==> src/rtl/cpu_sequencer_if.sv <==
// Handshake/data bundle between the sequencer, instruction RAM and decode.
// master = environment side (drives RUN/STEP/EXTRA/RAM_Q); slave = sequencer side.
interface cpu_sequencer_if #(
    parameter int CNT_W = 16
);
    logic             RUN;
    logic             STEP;
    logic             EXTRA;
    logic [15:0]      RAM_Q;
    logic             FETCH;
    logic             EXEC1;
    logic             EXEC2;
    logic [3:0]       IR;
    logic [11:0]      N;
    logic             HALTED;
    logic             BUSY;
    logic [CNT_W-1:0] INSTR_CNT;

    modport master (
        output RUN, STEP, EXTRA, RAM_Q,
        input  FETCH, EXEC1, EXEC2, IR, N, HALTED, BUSY, INSTR_CNT
    );

    modport slave (
        input  RUN, STEP, EXTRA, RAM_Q,
        output FETCH, EXEC1, EXEC2, IR, N, HALTED, BUSY, INSTR_CNT
    );
endinterface

==> src/rtl/cpu_sequencer.sv <==
// Fetch/execute sequencer + instruction register; strobes decode straight from state (0 cycles),
// 2 or 3 cycles per instruction. No backpressure: STEP while busy/halted is dropped, RUN low only ends at a boundary.
module cpu_sequencer #(
    parameter logic [3:0] OPC_STP = 4'b0111,
    parameter int         CNT_W   = 16
) (
    input  logic              clk,
    input  logic              rst_n,
    cpu_sequencer_if.slave    bus
);

    typedef enum logic [2:0] {
        S_WAIT  = 3'd0,
        S_FETCH = 3'd1,
        S_EXEC1 = 3'd2,
        S_EXEC2 = 3'd3,
        S_HALT  = 3'd4
    } state_t;

    state_t           state_q, state_d;
    logic             step_q, step_d;
    logic [3:0]       ir_q, ir_d;
    logic [11:0]      n_q, n_d;
    logic [CNT_W-1:0] cnt_q, cnt_d;
    logic             retire;
    logic             bump;

    always_ff @(posedge clk or negedge rst_n) begin
        if (!rst_n) begin
            state_q <= S_WAIT;
            step_q  <= 1'b0;
            ir_q    <= 4'h0;
            n_q     <= 12'h000;
            cnt_q   <= '0;
        end else begin
            state_q <= state_d;
            step_q  <= step_d;
            ir_q    <= ir_d;
            n_q     <= n_d;
            cnt_q   <= cnt_d;
        end
    end

    always_comb begin
        state_d = state_q;
        step_d  = step_q;
        ir_d    = ir_q;
        n_d     = n_q;
        cnt_d   = cnt_q;
        retire  = 1'b0;
        bump    = 1'b0;

        case (state_q)
            S_WAIT: begin
                // RUN has priority, so a simultaneous STEP never enters step mode
                if (bus.RUN) begin
                    state_d = S_FETCH;
                end else if (bus.STEP) begin
                    state_d = S_FETCH;
                    step_d  = 1'b1;
                end
            end
            S_FETCH: begin
                ir_d    = bus.RAM_Q[15:12];
                n_d     = bus.RAM_Q[11:0];
                state_d = S_EXEC1;
            end
            S_EXEC1: begin
                if (ir_q == OPC_STP) begin
                    state_d = S_HALT;
                    bump    = 1'b1;
                end else if (bus.EXTRA) begin
                    state_d = S_EXEC2;
                end else begin
                    retire = 1'b1;
                end
            end
            S_EXEC2: retire = 1'b1;
            S_HALT:  state_d = S_HALT;
            default: state_d = S_WAIT;
        endcase

        // Only a free-running sequencer chains straight into the next fetch
        if (retire) begin
            bump = 1'b1;
            if (bus.RUN && !step_q) begin
                state_d = S_FETCH;
            end else begin
                state_d = S_WAIT;
                step_d  = 1'b0;
            end
        end

        if (bump && !(&cnt_q)) begin
            cnt_d = cnt_q + CNT_W'(1);
        end
    end

    always_comb begin
        bus.FETCH     = (state_q == S_FETCH);
        bus.EXEC1     = (state_q == S_EXEC1);
        bus.EXEC2     = (state_q == S_EXEC2);
        bus.BUSY      = (state_q == S_FETCH) || (state_q == S_EXEC1) || (state_q == S_EXEC2);
        bus.HALTED    = (state_q == S_HALT);
        bus.IR        = ir_q;
        bus.N         = n_q;
        bus.INSTR_CNT = cnt_q;
    end

endmodule

==> src/flat_wrapper.sv <==
// flat-port wrapper written by rule: the top's interface ports become plain ports
module cpu_sequencer_flat 
#(
    parameter logic [3:0] OPC_STP = 4'b0111,
    parameter int         CNT_W   = 16
)
  (clk, rst_n, bus_RUN, bus_STEP, bus_EXTRA, bus_RAM_Q, bus_FETCH, bus_EXEC1, bus_EXEC2, bus_IR, bus_N, bus_HALTED, bus_BUSY, bus_INSTR_CNT);
  cpu_sequencer_if #(.CNT_W(CNT_W)) bus_i ();
  input  logic clk;
  input  logic rst_n;
  input wire logic [$bits(bus_i.RUN)-1:0] bus_RUN;
  input wire logic [$bits(bus_i.STEP)-1:0] bus_STEP;
  input wire logic [$bits(bus_i.EXTRA)-1:0] bus_EXTRA;
  input wire logic [$bits(bus_i.RAM_Q)-1:0] bus_RAM_Q;
  output wire logic [$bits(bus_i.FETCH)-1:0] bus_FETCH;
  output wire logic [$bits(bus_i.EXEC1)-1:0] bus_EXEC1;
  output wire logic [$bits(bus_i.EXEC2)-1:0] bus_EXEC2;
  output wire logic [$bits(bus_i.IR)-1:0] bus_IR;
  output wire logic [$bits(bus_i.N)-1:0] bus_N;
  output wire logic [$bits(bus_i.HALTED)-1:0] bus_HALTED;
  output wire logic [$bits(bus_i.BUSY)-1:0] bus_BUSY;
  output wire logic [$bits(bus_i.INSTR_CNT)-1:0] bus_INSTR_CNT;
  assign bus_i.RUN = bus_RUN;
  assign bus_i.STEP = bus_STEP;
  assign bus_i.EXTRA = bus_EXTRA;
  assign bus_i.RAM_Q = bus_RAM_Q;
  assign bus_FETCH = bus_i.FETCH;
  assign bus_EXEC1 = bus_i.EXEC1;
  assign bus_EXEC2 = bus_i.EXEC2;
  assign bus_IR = bus_i.IR;
  assign bus_N = bus_i.N;
  assign bus_HALTED = bus_i.HALTED;
  assign bus_BUSY = bus_i.BUSY;
  assign bus_INSTR_CNT = bus_i.INSTR_CNT;
  cpu_sequencer #(.OPC_STP(OPC_STP), .CNT_W(CNT_W)) u_core (.clk(clk), .rst_n(rst_n), .bus(bus_i));
endmodule
==> config.mk <==
export PLATFORM = ihp-sg13g2
export DESIGN_NAME = cpu_sequencer_flat
export DESIGN_NICKNAME = d
export VERILOG_FILES = /design/src/rtl/cpu_sequencer_if.sv /design/src/rtl/cpu_sequencer.sv /design/src/flat_wrapper.sv
export SDC_FILE = /design/constraint.sdc
export NUM_CORES = 1
export LEC_CHECK = 0
export ABC_AREA = 1
export CAP_MARGIN = 20
export CORE_AREA = 20 20 102 105
export DETAILED_ROUTE_END_ITERATION = 10
export DIE_AREA = 0 0 122 125
export DONT_BUFFER_PORTS = 1
export PLACE_DENSITY = 0.69
export SYNTH_ARGS = -nofsm -noshare
export SYNTH_HDL_FRONTEND = slang
export SYNTH_SLANG_ARGS = --single-unit
export TNS_END_PERCENT = 50
==> constraint.sdc <==
create_clock -name clk -period 1.9 [get_ports clk]
set_clock_uncertainty 0.15 [all_clocks]
set_input_delay 0.285 -clock clk [delete_from_list [all_inputs] [get_ports clk]]
set_output_delay 0.285 -clock clk [all_outputs]
set_load 0.03 [all_outputs]
==> results of run 1 <==
==> cell usage after synthesis, types with 4 or more instances <==
| cell | n | area share [%] |
|---|---|---|
| nand2_1 | 18 | 4.1 |
| inv_1 | 19 | 3.2 |
| nor2_1 | 9 | 2.0 |
| nor2b_1 | 7 | 2.0 |
| nand3_1 | 18 | 5.1 |
| mux2_1 | 15 | 8.5 |
| a21oi_1 | 5 | 1.4 |
| dfrbpq_1 | 36 | 55 |
| xnor2_1 | 4 | 1.8 |
| nor3_1 | 4 | 1.1 |
| nand2_2 | 22 | 7.5 |
| o21ai_1 | 5 | 1.4 |
==> layout make-up <==
| cell class | count | share of cell area, % |
|---|---|---|
| clock buffers | 9 | 3.75 |
| clock inverters | 4 | 0.625 |
| inverters | 19 | 2.97 |
| multi-input cells | 118 | 36.5 |
| flip-flops and latches | 36 | 50.6 |
| repair buffers | 23 | 5.57 |
==> what timing repair did <==
| item | CTS | global route |
|---|---|---|
| hold buffers | 0 | 1 |
| resized for setup | 0 | 2 |
| endpoints found under the setup margin | 0 | 10 |
| hold endpoints to repair | 0 | 3 |
| setup buffers | 0 | 1 |
==> worst max path at each step <==
stage	cells past startpoint	slack (ns)	to	start
after global placement	11	0.17	u_core.bus.INSTR_CNT[5]	u_core.bus.INSTR_CNT[0]
after floorplan	12	0.003	u_core.bus.INSTR_CNT[4]	u_core.bus.INSTR_CNT[0]
final	11	0.16	u_core.bus.INSTR_CNT[6]	u_core.bus.INSTR_CNT[1]
after global routing	11	-0.004	u_core.bus.INSTR_CNT[4]	u_core.bus.INSTR_CNT[0]
after detailed placement	11	0.12	u_core.bus.INSTR_CNT[6]	u_core.bus.INSTR_CNT[0]
after CTS	11	0.11	u_core.bus.INSTR_CNT[6]	u_core.bus.INSTR_CNT[0]
==> per-stage QoR <==
step | std cells | worst slack, ns | hold slack [ns] | utilization [%] | setup TNS [ns]
2_1_floorplan | 179 | 0.00284 | 0.115 | - | 0
3_3_place_gp | 194 | 0.175 | 0.125 | 50.9 | 0
3_5_place_dp | 194 | 0.118 | 0.134 | 50.9 | 0
4_1_cts | 207 | 0.106 | 0.0131 | 53.2 | 0
5_1_grt | 209 | -0.00386 | 0.00625 | 53.8 | -0.00386
6_report | 209 | 0.163 | 0.0151 | 53.8 | 0
==> power groups by stage <==
stage	Clock, mW	Sequential (mW)	Combinational (mW)
after global routing	0.396	1.67	0.796
after global placement	0	1.66	0.688
final	0.350	1.64	0.727
after CTS	0.363	1.65	0.717
after floorplan	0	1.68	0.520
after detailed placement	0	1.66	0.714
==> registers in the layout, summed over array words and instances, names as in the netlist <==
register,flops
u_core.bus.INSTR_CNT,16
u_core.bus.N,12
u_core.bus.IR,4
u_core.state_q,3
u_core.step_q,1
==> layer usage <==
layer   vias up  GRT usage (%)  wire length [um]
Metal5        -              0                 0
Metal4        0              0                64
Metal3       14           8.96              2560
Metal1      667              -                 -
Metal2      559           13.7              3080
==> cells by family after synthesis <==
family / Yosys count / synth area share [%]
DFF: 36 / 54.9
xor gates and xnor gates: 7 / 3.16
muxes: 15 / 8.47
buffers and inverters: 25 / 5.54
and+or+nand+nor: 85 / 24.6
AOI/OAI and AO/OA: 11 / 3.28
==> impl_metrics.toml, run 1 <==
[outcome]
status = "complete, no violations"

[placed_design]
port_buffers = 0
dpl.hpwl_um = 4470
gp_congestion = 0.537
dpl-instance-area_sq_mm = 0.00330

[finish]
syn2layout_area_growth_pct = 8.47
layout_common_cells = "dfrbpq_1, inv_1, nand2_2, buf_1"
fill_cells = 360
design_area_sq_mm = 0.00348
num_antenna_cells = 0
nNetsFinal = 228
drive_above_1_share_pct = 17.7
multi_input_area_sq_mm = 0.00127
seq_area_sq_mm = 0.00176
final_common_cell = "dfrbpq_1"

[synthesis]
synth.yosys.seq_area_share_pct = 54.9
yosys_most_used_dff = "dfrbpq_1"
yosysWarnings = 1
netlist_instances = 179
ys_ff_latch = 36
postSynthAreaPerCell_sq_um = 17.9
netlist_area_sq_mm = 0.00321
netlist-cell-type-count = 21
synth_fp_nets = 200

[power]
seqPwrFrac_pct = 60.4
power_frac_comb_pct = 26.7
clkPwrFrac_pct = 12.9
power_mw = 2.72
p_per_area_mw_per_mm2 = 780
switching_share_pct = 31.4
internal_power_mw = 1.86
leakage_nw = 204
p_switching_uw = 854
ir_worst_vdd_mv = 5.74

[global_route]
grt.overflow.total = 0
grt_util_all_layers_pct = 5.55
first_global_vias = 1300
antenna_found_initial = 0
grt_first_pass_wirelength_um = 8970
grt_max_degree = 37

[sta]
rsz0062_at_grt = "yes"
timing.final.crit_share_pct = 91.4
worst_pin_slew_ns = 0.334
max_freq_mhz = 576
drv_slew = 0
drv_fanout = 0
fin_crit_ns = 1.74
finalHoldViolations = 0
setup_violations = 0
slew-limit-headroom_pct = 86.7

[route]
avgViaCountPerCell = 5.93
routed_wl_um = 5700
wl_per_cell_um = 27.3
vias = 1240
ant_nets = 0
dr.pass1.iters = 4
drcViolationCount = 0
drt_first_iter_violations = 77

[floorplan]
fp.dieH_um = 125
die_width_um = 122
start_util_pct = 49.6
rows = 21
ios = 58
tapCellCount = 0
dieArea_sq_mm = 0.0153
coreArea_sq_mm = 0.00648

[critical_path]
crit_family = "simple AND/OR/NAND/NOR gates"
slowest_stage = "dfrbpq_1"
critPathBufInv = 2
rr_endpoint = "u_core.bus.INSTR_CNT[6]"
startpoint_type = "register"
cp.required_ns = 1.86
r2r_cells = 11
reg2reg_slack_ns = 0.16
path_class = "register to register"
path_cells = "nand2_2 > nor3_2 > nand4_1 > nor3_2 > nand3_1 > nor3_2 > nand3_1 > buf_1 > buf_2 > nand3_1 > nand2_2"
max_stage_delay_ns = 0.19
worst_setup_path_end_kind = "register"
cp.arrival_ns = 1.70
cp_max_fo = 8
r2r-start = "u_core.bus.INSTR_CNT[1]"

[hold_path]
hp-class = "primary input to asynchronous set/reset pin"

[clock_tree]
cts_root_buffer = "buf_4"
cts_buffers = 9
cts_sinks = 36
tritoncts = "done"
clk_latency_ns = 0.22
htree_levels = 3
cts_max_path_buffers = 2
clkTransAtPathRegs_ns = 0.04

[flow_run]
cap_viol_max_count = 0
No activity file was read; power rests on OpenSTA's default activity.
==> run 2: changes to the inputs <==
--- a/config.mk
+++ b/config.mk
@@ -11,7 +11,8 @@
 export DETAILED_ROUTE_END_ITERATION = 10
 export DIE_AREA = 0 0 122 125
 export DONT_BUFFER_PORTS = 1
-export PLACE_DENSITY = 0.69
+export PLACE_DENSITY = 0.66
+export RECOVER_POWER = 50
 export SYNTH_ARGS = -nofsm -noshare
 export SYNTH_HDL_FRONTEND = slang
 export SYNTH_SLANG_ARGS = --single-unit
==> constraint.sdc (replaced) <==
create_clock -name clk -period 1.6 [get_ports clk]
set_clock_uncertainty 0.15 [all_clocks]
set_input_delay 0.24 -clock clk [delete_from_list [all_inputs] [get_ports clk]]
set_output_delay 0.24 -clock clk [all_outputs]
set_load 0.03 [all_outputs]
==> run 2 against run 1 <==
  * Via count is 12% higher
  * Setup slack worse by 0.12 ns
  * Fmax is 11% higher
  * Wire length is 18% higher
  * Sequential cell count stayed put
  * Largest cell class unchanged
  * Combinational power is 53% higher
  * Critical path depth stayed put
  * Core utilization is 8.0 points higher
==> impl_metrics.toml, run 2 (synthesis results as in run 1) <==
[critical_path]
path_cells = "nand2_2 > nor3_2 > nand4_1 > nor3_2 > nand3_1 > nor3_2 > nand3_1 > buf_2 > buf_8 > nand3_1 > nand2_2"
crit_family = "simple AND/OR/NAND/NOR gates"
startpoint_type = "register"
cp.arrival_ns = 1.52
rr_endpoint = "u_core.bus.INSTR_CNT[5]"
r2r_cells = 11
cp_max_fo = 8
worstSetupEndpoint = "u_core.bus.INSTR_CNT[5]"
path_class = "register to register"
max_stage_delay_ns = 0.19
slowest_stage = "dfrbpq_2"
reg2reg_slack_ns = 0.04
worst_setup_path_end_kind = "register"
cp_num_cells = 11
critPathBufInv = 2
crit_start = "u_core.bus.INSTR_CNT[1]"
cp.required_ns = 1.56
r2r-start = "u_core.bus.INSTR_CNT[1]"

[clock_tree]
tritoncts = "done"
cts_root_buffer = "buf_4"
clkTransAtPathRegs_ns = 0.04
clk_latency_ns = 0.22
cts_max_path_buffers = 2
htree_levels = 3
cts_buffers = 9
cts_sinks = 36

[power]
p_per_area_mw_per_mm2 = 863
leakage_nw = 184
ir_worst_vdd_mv = 14.4

[route]
drt_first_iter_violations = 49
vias = 1388
drcViolationCount = 0
ant_nets = 0
routed_wl_um = 6710
avgViaCountPerCell = 5.64
dr.pass1.iters = 4
wl_per_cell_um = 27.3

[placed_design]
pre_cts_slack_ns = -0.0400
port_buffers = 0
dpl-instance-area_sq_mm = 0.00342
dpl.hpwl_um = 4860
gp_congestion = 0.543

[finish]
num_antenna_cells = 0
largest_reg_flops = 16
final_common_cell = "buf_1"
design_area_sq_mm = 0.00400
syn2layout_area_growth_pct = 24.5
layout_common_cells = "buf_1, dfrbpq_1, nand2_2, inv_1, dlygate4sd3_1"
drive_above_1_share_pct = 22.0
nNetsFinal = 265

[global_route]
first_global_vias = 1401
grtUsagemetal2_pct = 17.2
busiest_layer = "Metal2"
grt_util_all_layers_pct = 6.14
grt_max_degree = 37
grt.overflow.total = 0
antenna_found_initial = 0
grt_first_pass_wirelength_um = 9920
gr-usage-metal3_pct = 8.26
use_metal4_pct = 0

[outcome]
status = "complete, no violations"

[floorplan]
die_width_um = 122
dieArea_sq_mm = 0.0153
ios = 58
tapCellCount = 0
coreArea_sq_mm = 0.00648
fp.dieH_um = 125
start_util_pct = 49.6
rows = 21

[sta]
slew-limit-headroom_pct = 87.4
timing.final.crit_share_pct = 97.6
fin_crit_ns = 1.56
worst_pin_slew_ns = 0.316
tns_ns = 0
drv_slew = 0
fin_ws_ns = 0.0378
setup_violations = 0
rsz0062_at_grt = "yes"
finalHoldViolations = 0
max_freq_mhz = 640
drv_fanout = 0

[flow_run]
cap_viol_max_count = 0

[hold_path]
hp-class = "primary input to register"
==> run 2: worst min path at each step <==
| stage | endpoint | start | cells past startpoint | slack [ns] |
|---|---|---|---|---|
| floorplan | u_core.step_q | u_core.step_q | 2 | 0.11 |
| global placement | u_core.step_q | u_core.step_q | 2 | 0.13 |
| detailed placement | u_core.step_q | u_core.step_q | 2 | 0.14 |
| CTS | u_core.step_q | bus_STEP | 2 | 0.0006 |
| global route | u_core.step_q | bus_RUN | 3 | 0.03 |
| finish | u_core.step_q | bus_RUN | 3 | 0.05 |
==> run 2: power breakdown <==
part	switching, mW	internal (mW)
Sequential	0.270	1.64
Clock	0.215	0.214
Combinational	0.614	0.495
==> run 2: metal layers <==
metal,vias to the layer above,routed length [um]
Metal5,-,0
Metal2,632,3980
Metal1,738,-
Metal4,0,38
Metal3,18,2690
==> run 2: tightest hold or removal path, stage by stage <==
cell and delay, ns:
nor2_1 0.04, a21oi_1 0.07, nor2_1 0.04
==> run 2: final cells by class <==
| type | instances | area (sq um) |
|---|---|---|
| clock buffer | 9 | 131 |
| multi-input combinational | 118 | 1290 |
| timing repair buffer | 60 | 675 |
| fill | 320 | 2480 |
| inverter | 19 | 107 |
| sequential | 36 | 1770 |
| clock inverter | 4 | 21.8 |
==> run 2: metrics by stage <==
| step | std cells | utilization [%] | power [mW] | hold slack, ns |
|---|---|---|---|---|
| 6_report | 246 | 61.7 | 3.45 | 0.0479 |
| 5_1_grt | 246 | 61.7 | 3.63 | 0.0347 |
| 4_1_cts | 238 | 60.1 | 3.43 | 0.000582 |
| 3_5_place_dp | 205 | 52.8 | 2.93 | 0.140 |
| 3_3_place_gp | 205 | 52.8 | 2.88 | 0.126 |
| 2_1_floorplan | 179 | - | 2.62 | 0.115 |
==> run 2: what timing repair did <==
item / CTS / global route
gates cloned: 0 / 0
endpoints found under the setup margin: 11 / 16
gates resized for setup: 0 / 12
setup buffers: 1 / 1
hold buffers: 19 / 1
endpoints found under the hold margin: 53 / 1
pin swaps: 1 / 6
==> run 3: changes to the inputs <==
--- a/config.mk
+++ b/config.mk
@@ -11,7 +11,8 @@
 export DETAILED_ROUTE_END_ITERATION = 10
 export DIE_AREA = 0 0 122 125
 export DONT_BUFFER_PORTS = 1
-export PLACE_DENSITY = 0.66
+export MAX_ROUTING_LAYER = Metal4
+export PLACE_DENSITY = 0.77
 export RECOVER_POWER = 50
 export SYNTH_ARGS = -nofsm -noshare
 export SYNTH_HDL_FRONTEND = slang
==> run 3 against run 2 <==
  * Register-to-register slack about the same
  * Global-route usage up 2.4 points
  * Combinational power about the same
  * Critical endpoint is now u_core.bus.INSTR_CNT[13]
  * Cell area down 0.23%
  * Clock power up 5.1%
  * Largest power group unchanged
  * Sequential cell count unchanged
  * First-iteration DRC count up 33%
  * Count of clock-buffer cells in the layout up 3
  * Setup slack worse by 0.015 ns
  * Power up 0.57%
==> impl_metrics.toml, run 3 (synthesis results as in run 1) <==
[sta]
fin_crit_ns = 1.58
fin_ws_ns = 0.0230
slew-limit-headroom_pct = 83.8
drv_fanout = 0
max_freq_mhz = 634
rsz0062_at_grt = "yes"
worst_pin_slew_ns = 0.405
drv_slew = 0
finalHoldViolations = 0
timing.final.crit_share_pct = 98.6
setup_violations = 0
tns_ns = 0

[route]
drcViolationCount = 0
drt_first_iter_violations = 65
wl_metal4_um = 107
routed_wl_um = 6800
ant_nets = 0
wl_per_cell_um = 27.5
avgViaCountPerCell = 5.65
metal3WireLength_um = 2970
wl_metal2_um = 3730
vias = 1395
dr.pass1.iters = 4

[finish]
largest_reg_flops = 16
num_antenna_cells = 0
syn2layout_area_growth_pct = 24.2
layout_common_cells = "buf_1, dfrbpq_1, nand2_2, inv_1"
nNetsFinal = 263
final_common_cell = "buf_1"
drive_above_1_share_pct = 22.3
fin_util_pct = 61.6

[global_route]
use_metal4_pct = 0
grt_first_pass_wirelength_um = 10000
grt.overflow.total = 0
gr-usage-metal3_pct = 9.20
grtUsagemetal2_pct = 16.3
antenna_found_initial = 0
grt_util_all_layers_pct = 8.55
grt_max_degree = 37
first_global_vias = 1456
busiest_layer = "Metal2"

[outcome]
status = "complete, no violations"

[floorplan]
dieArea_sq_mm = 0.0153
coreArea_sq_mm = 0.00648
start_util_pct = 49.6
fp.dieH_um = 125
die_width_um = 122
rows = 21
tapCellCount = 0
ios = 58

[flow_run]
cap_viol_max_count = 0

[critical_path]
cp.arrival_ns = 1.53
startpoint_type = "register"
cp.required_ns = 1.56
cp_max_fo = 6
r2r_cells = 11
path_class = "register to register"
worst_setup_path_end_kind = "register"

[clock_tree]
tritoncts = "done"
cts_buffers = 9
cts_max_path_buffers = 2
htree_levels = 3
cts_sinks = 36
cts_root_buffer = "buf_4"
clk_latency_ns = 0.23
clkTransAtPathRegs_ns = 0.04

[power]
p_per_area_mw_per_mm2 = 870
ir_worst_vdd_mv = 8.85
leakage_nw = 185

[placed_design]
dpl.hpwl_um = 4630
port_buffers = 0
gp_congestion = 0.706
pre_cts_slack_ns = -0.0226

[hold_path]
hold_path_depth = 2
hp-class = "primary input to register"
==> run 3: cell type report <==
type / count / area, sq um
clock buffers: 12 / 152
multi-input cells: 118 / 1300
flip-flops and latches: 36 / 1770
fillers: 313 / 2490
clock inverters: 4 / 21.8
repair buffers: 58 / 644
inverters: 19 / 105
==> run 3: per-stage QoR <==
| stage | instances | hold WS (ns) | power, mW | area, sq um |
|---|---|---|---|---|
| after global routing | 247 | 0.00237 | 3.64 | 3990 |
| after global placement | 202 | 0.122 | 2.84 | 3380 |
| after floorplan | 179 | 0.115 | 2.62 | 3220 |
| after detailed placement | 202 | 0.137 | 2.88 | 3380 |
| after CTS | 239 | 0.0236 | 3.43 | 3910 |
| final | 247 | 0.0163 | 3.47 | 3990 |
==> run 3: per-layer routing <==
layer | vias to the layer above | part of all wire, %
Metal1 | 739 | -
Metal2 | 637 | 55
Metal3 | 19 | 44
Metal4 | 0 | 1.6
Metal5 | - | 0
==> run 3: path summary, 6_finish.rpt <==
path                       slack [ns]               startpoint                  endpoint
min                              0.02                  bus_RUN         u_core.state_q[0]
max                              0.02  u_core.bus.INSTR_CNT[1]  u_core.bus.INSTR_CNT[13]
max reg2reg                      0.02  u_core.bus.INSTR_CNT[1]  u_core.bus.INSTR_CNT[13]
max in group asynchronous        0.22                    rst_n          u_core.bus.N[11]
min reg2reg                      0.16            u_core.step_q             u_core.step_q
min in group asynchronous        0.51                    rst_n   u_core.bus.INSTR_CNT[8]
==> run 3: report_power, final <==
part / total [mW] / switching, mW / internal, mW
Combinational: 1.11 / 0.626 / 0.488
Clock: 0.451 / 0.217 / 0.234
Sequential: 1.90 / 0.263 / 1.64
==> run 3: critical path, cell delays in order (launching register included) <==
cell	delay, ns
dfrbpq_2	0.19
nand2_2	0.07
nor3_2	0.09
nand4_1	0.17
nor3_2	0.12
nand3_1	0.12
nor3_2	0.10
nand3_1	0.16
nand2_2	0.09
buf_8	0.10
nand2_1	0.05
nand2_1	0.05
==> run 3: what timing repair did <==
item / in CTS / in global routing
hold buffers: 19 / 0
hold endpoints to repair: 54 / 0
setup endpoints to repair: 14 / 18
resized for setup: 6 / 10
pin swaps: 4 / 6
setup buffers: 2 / 3
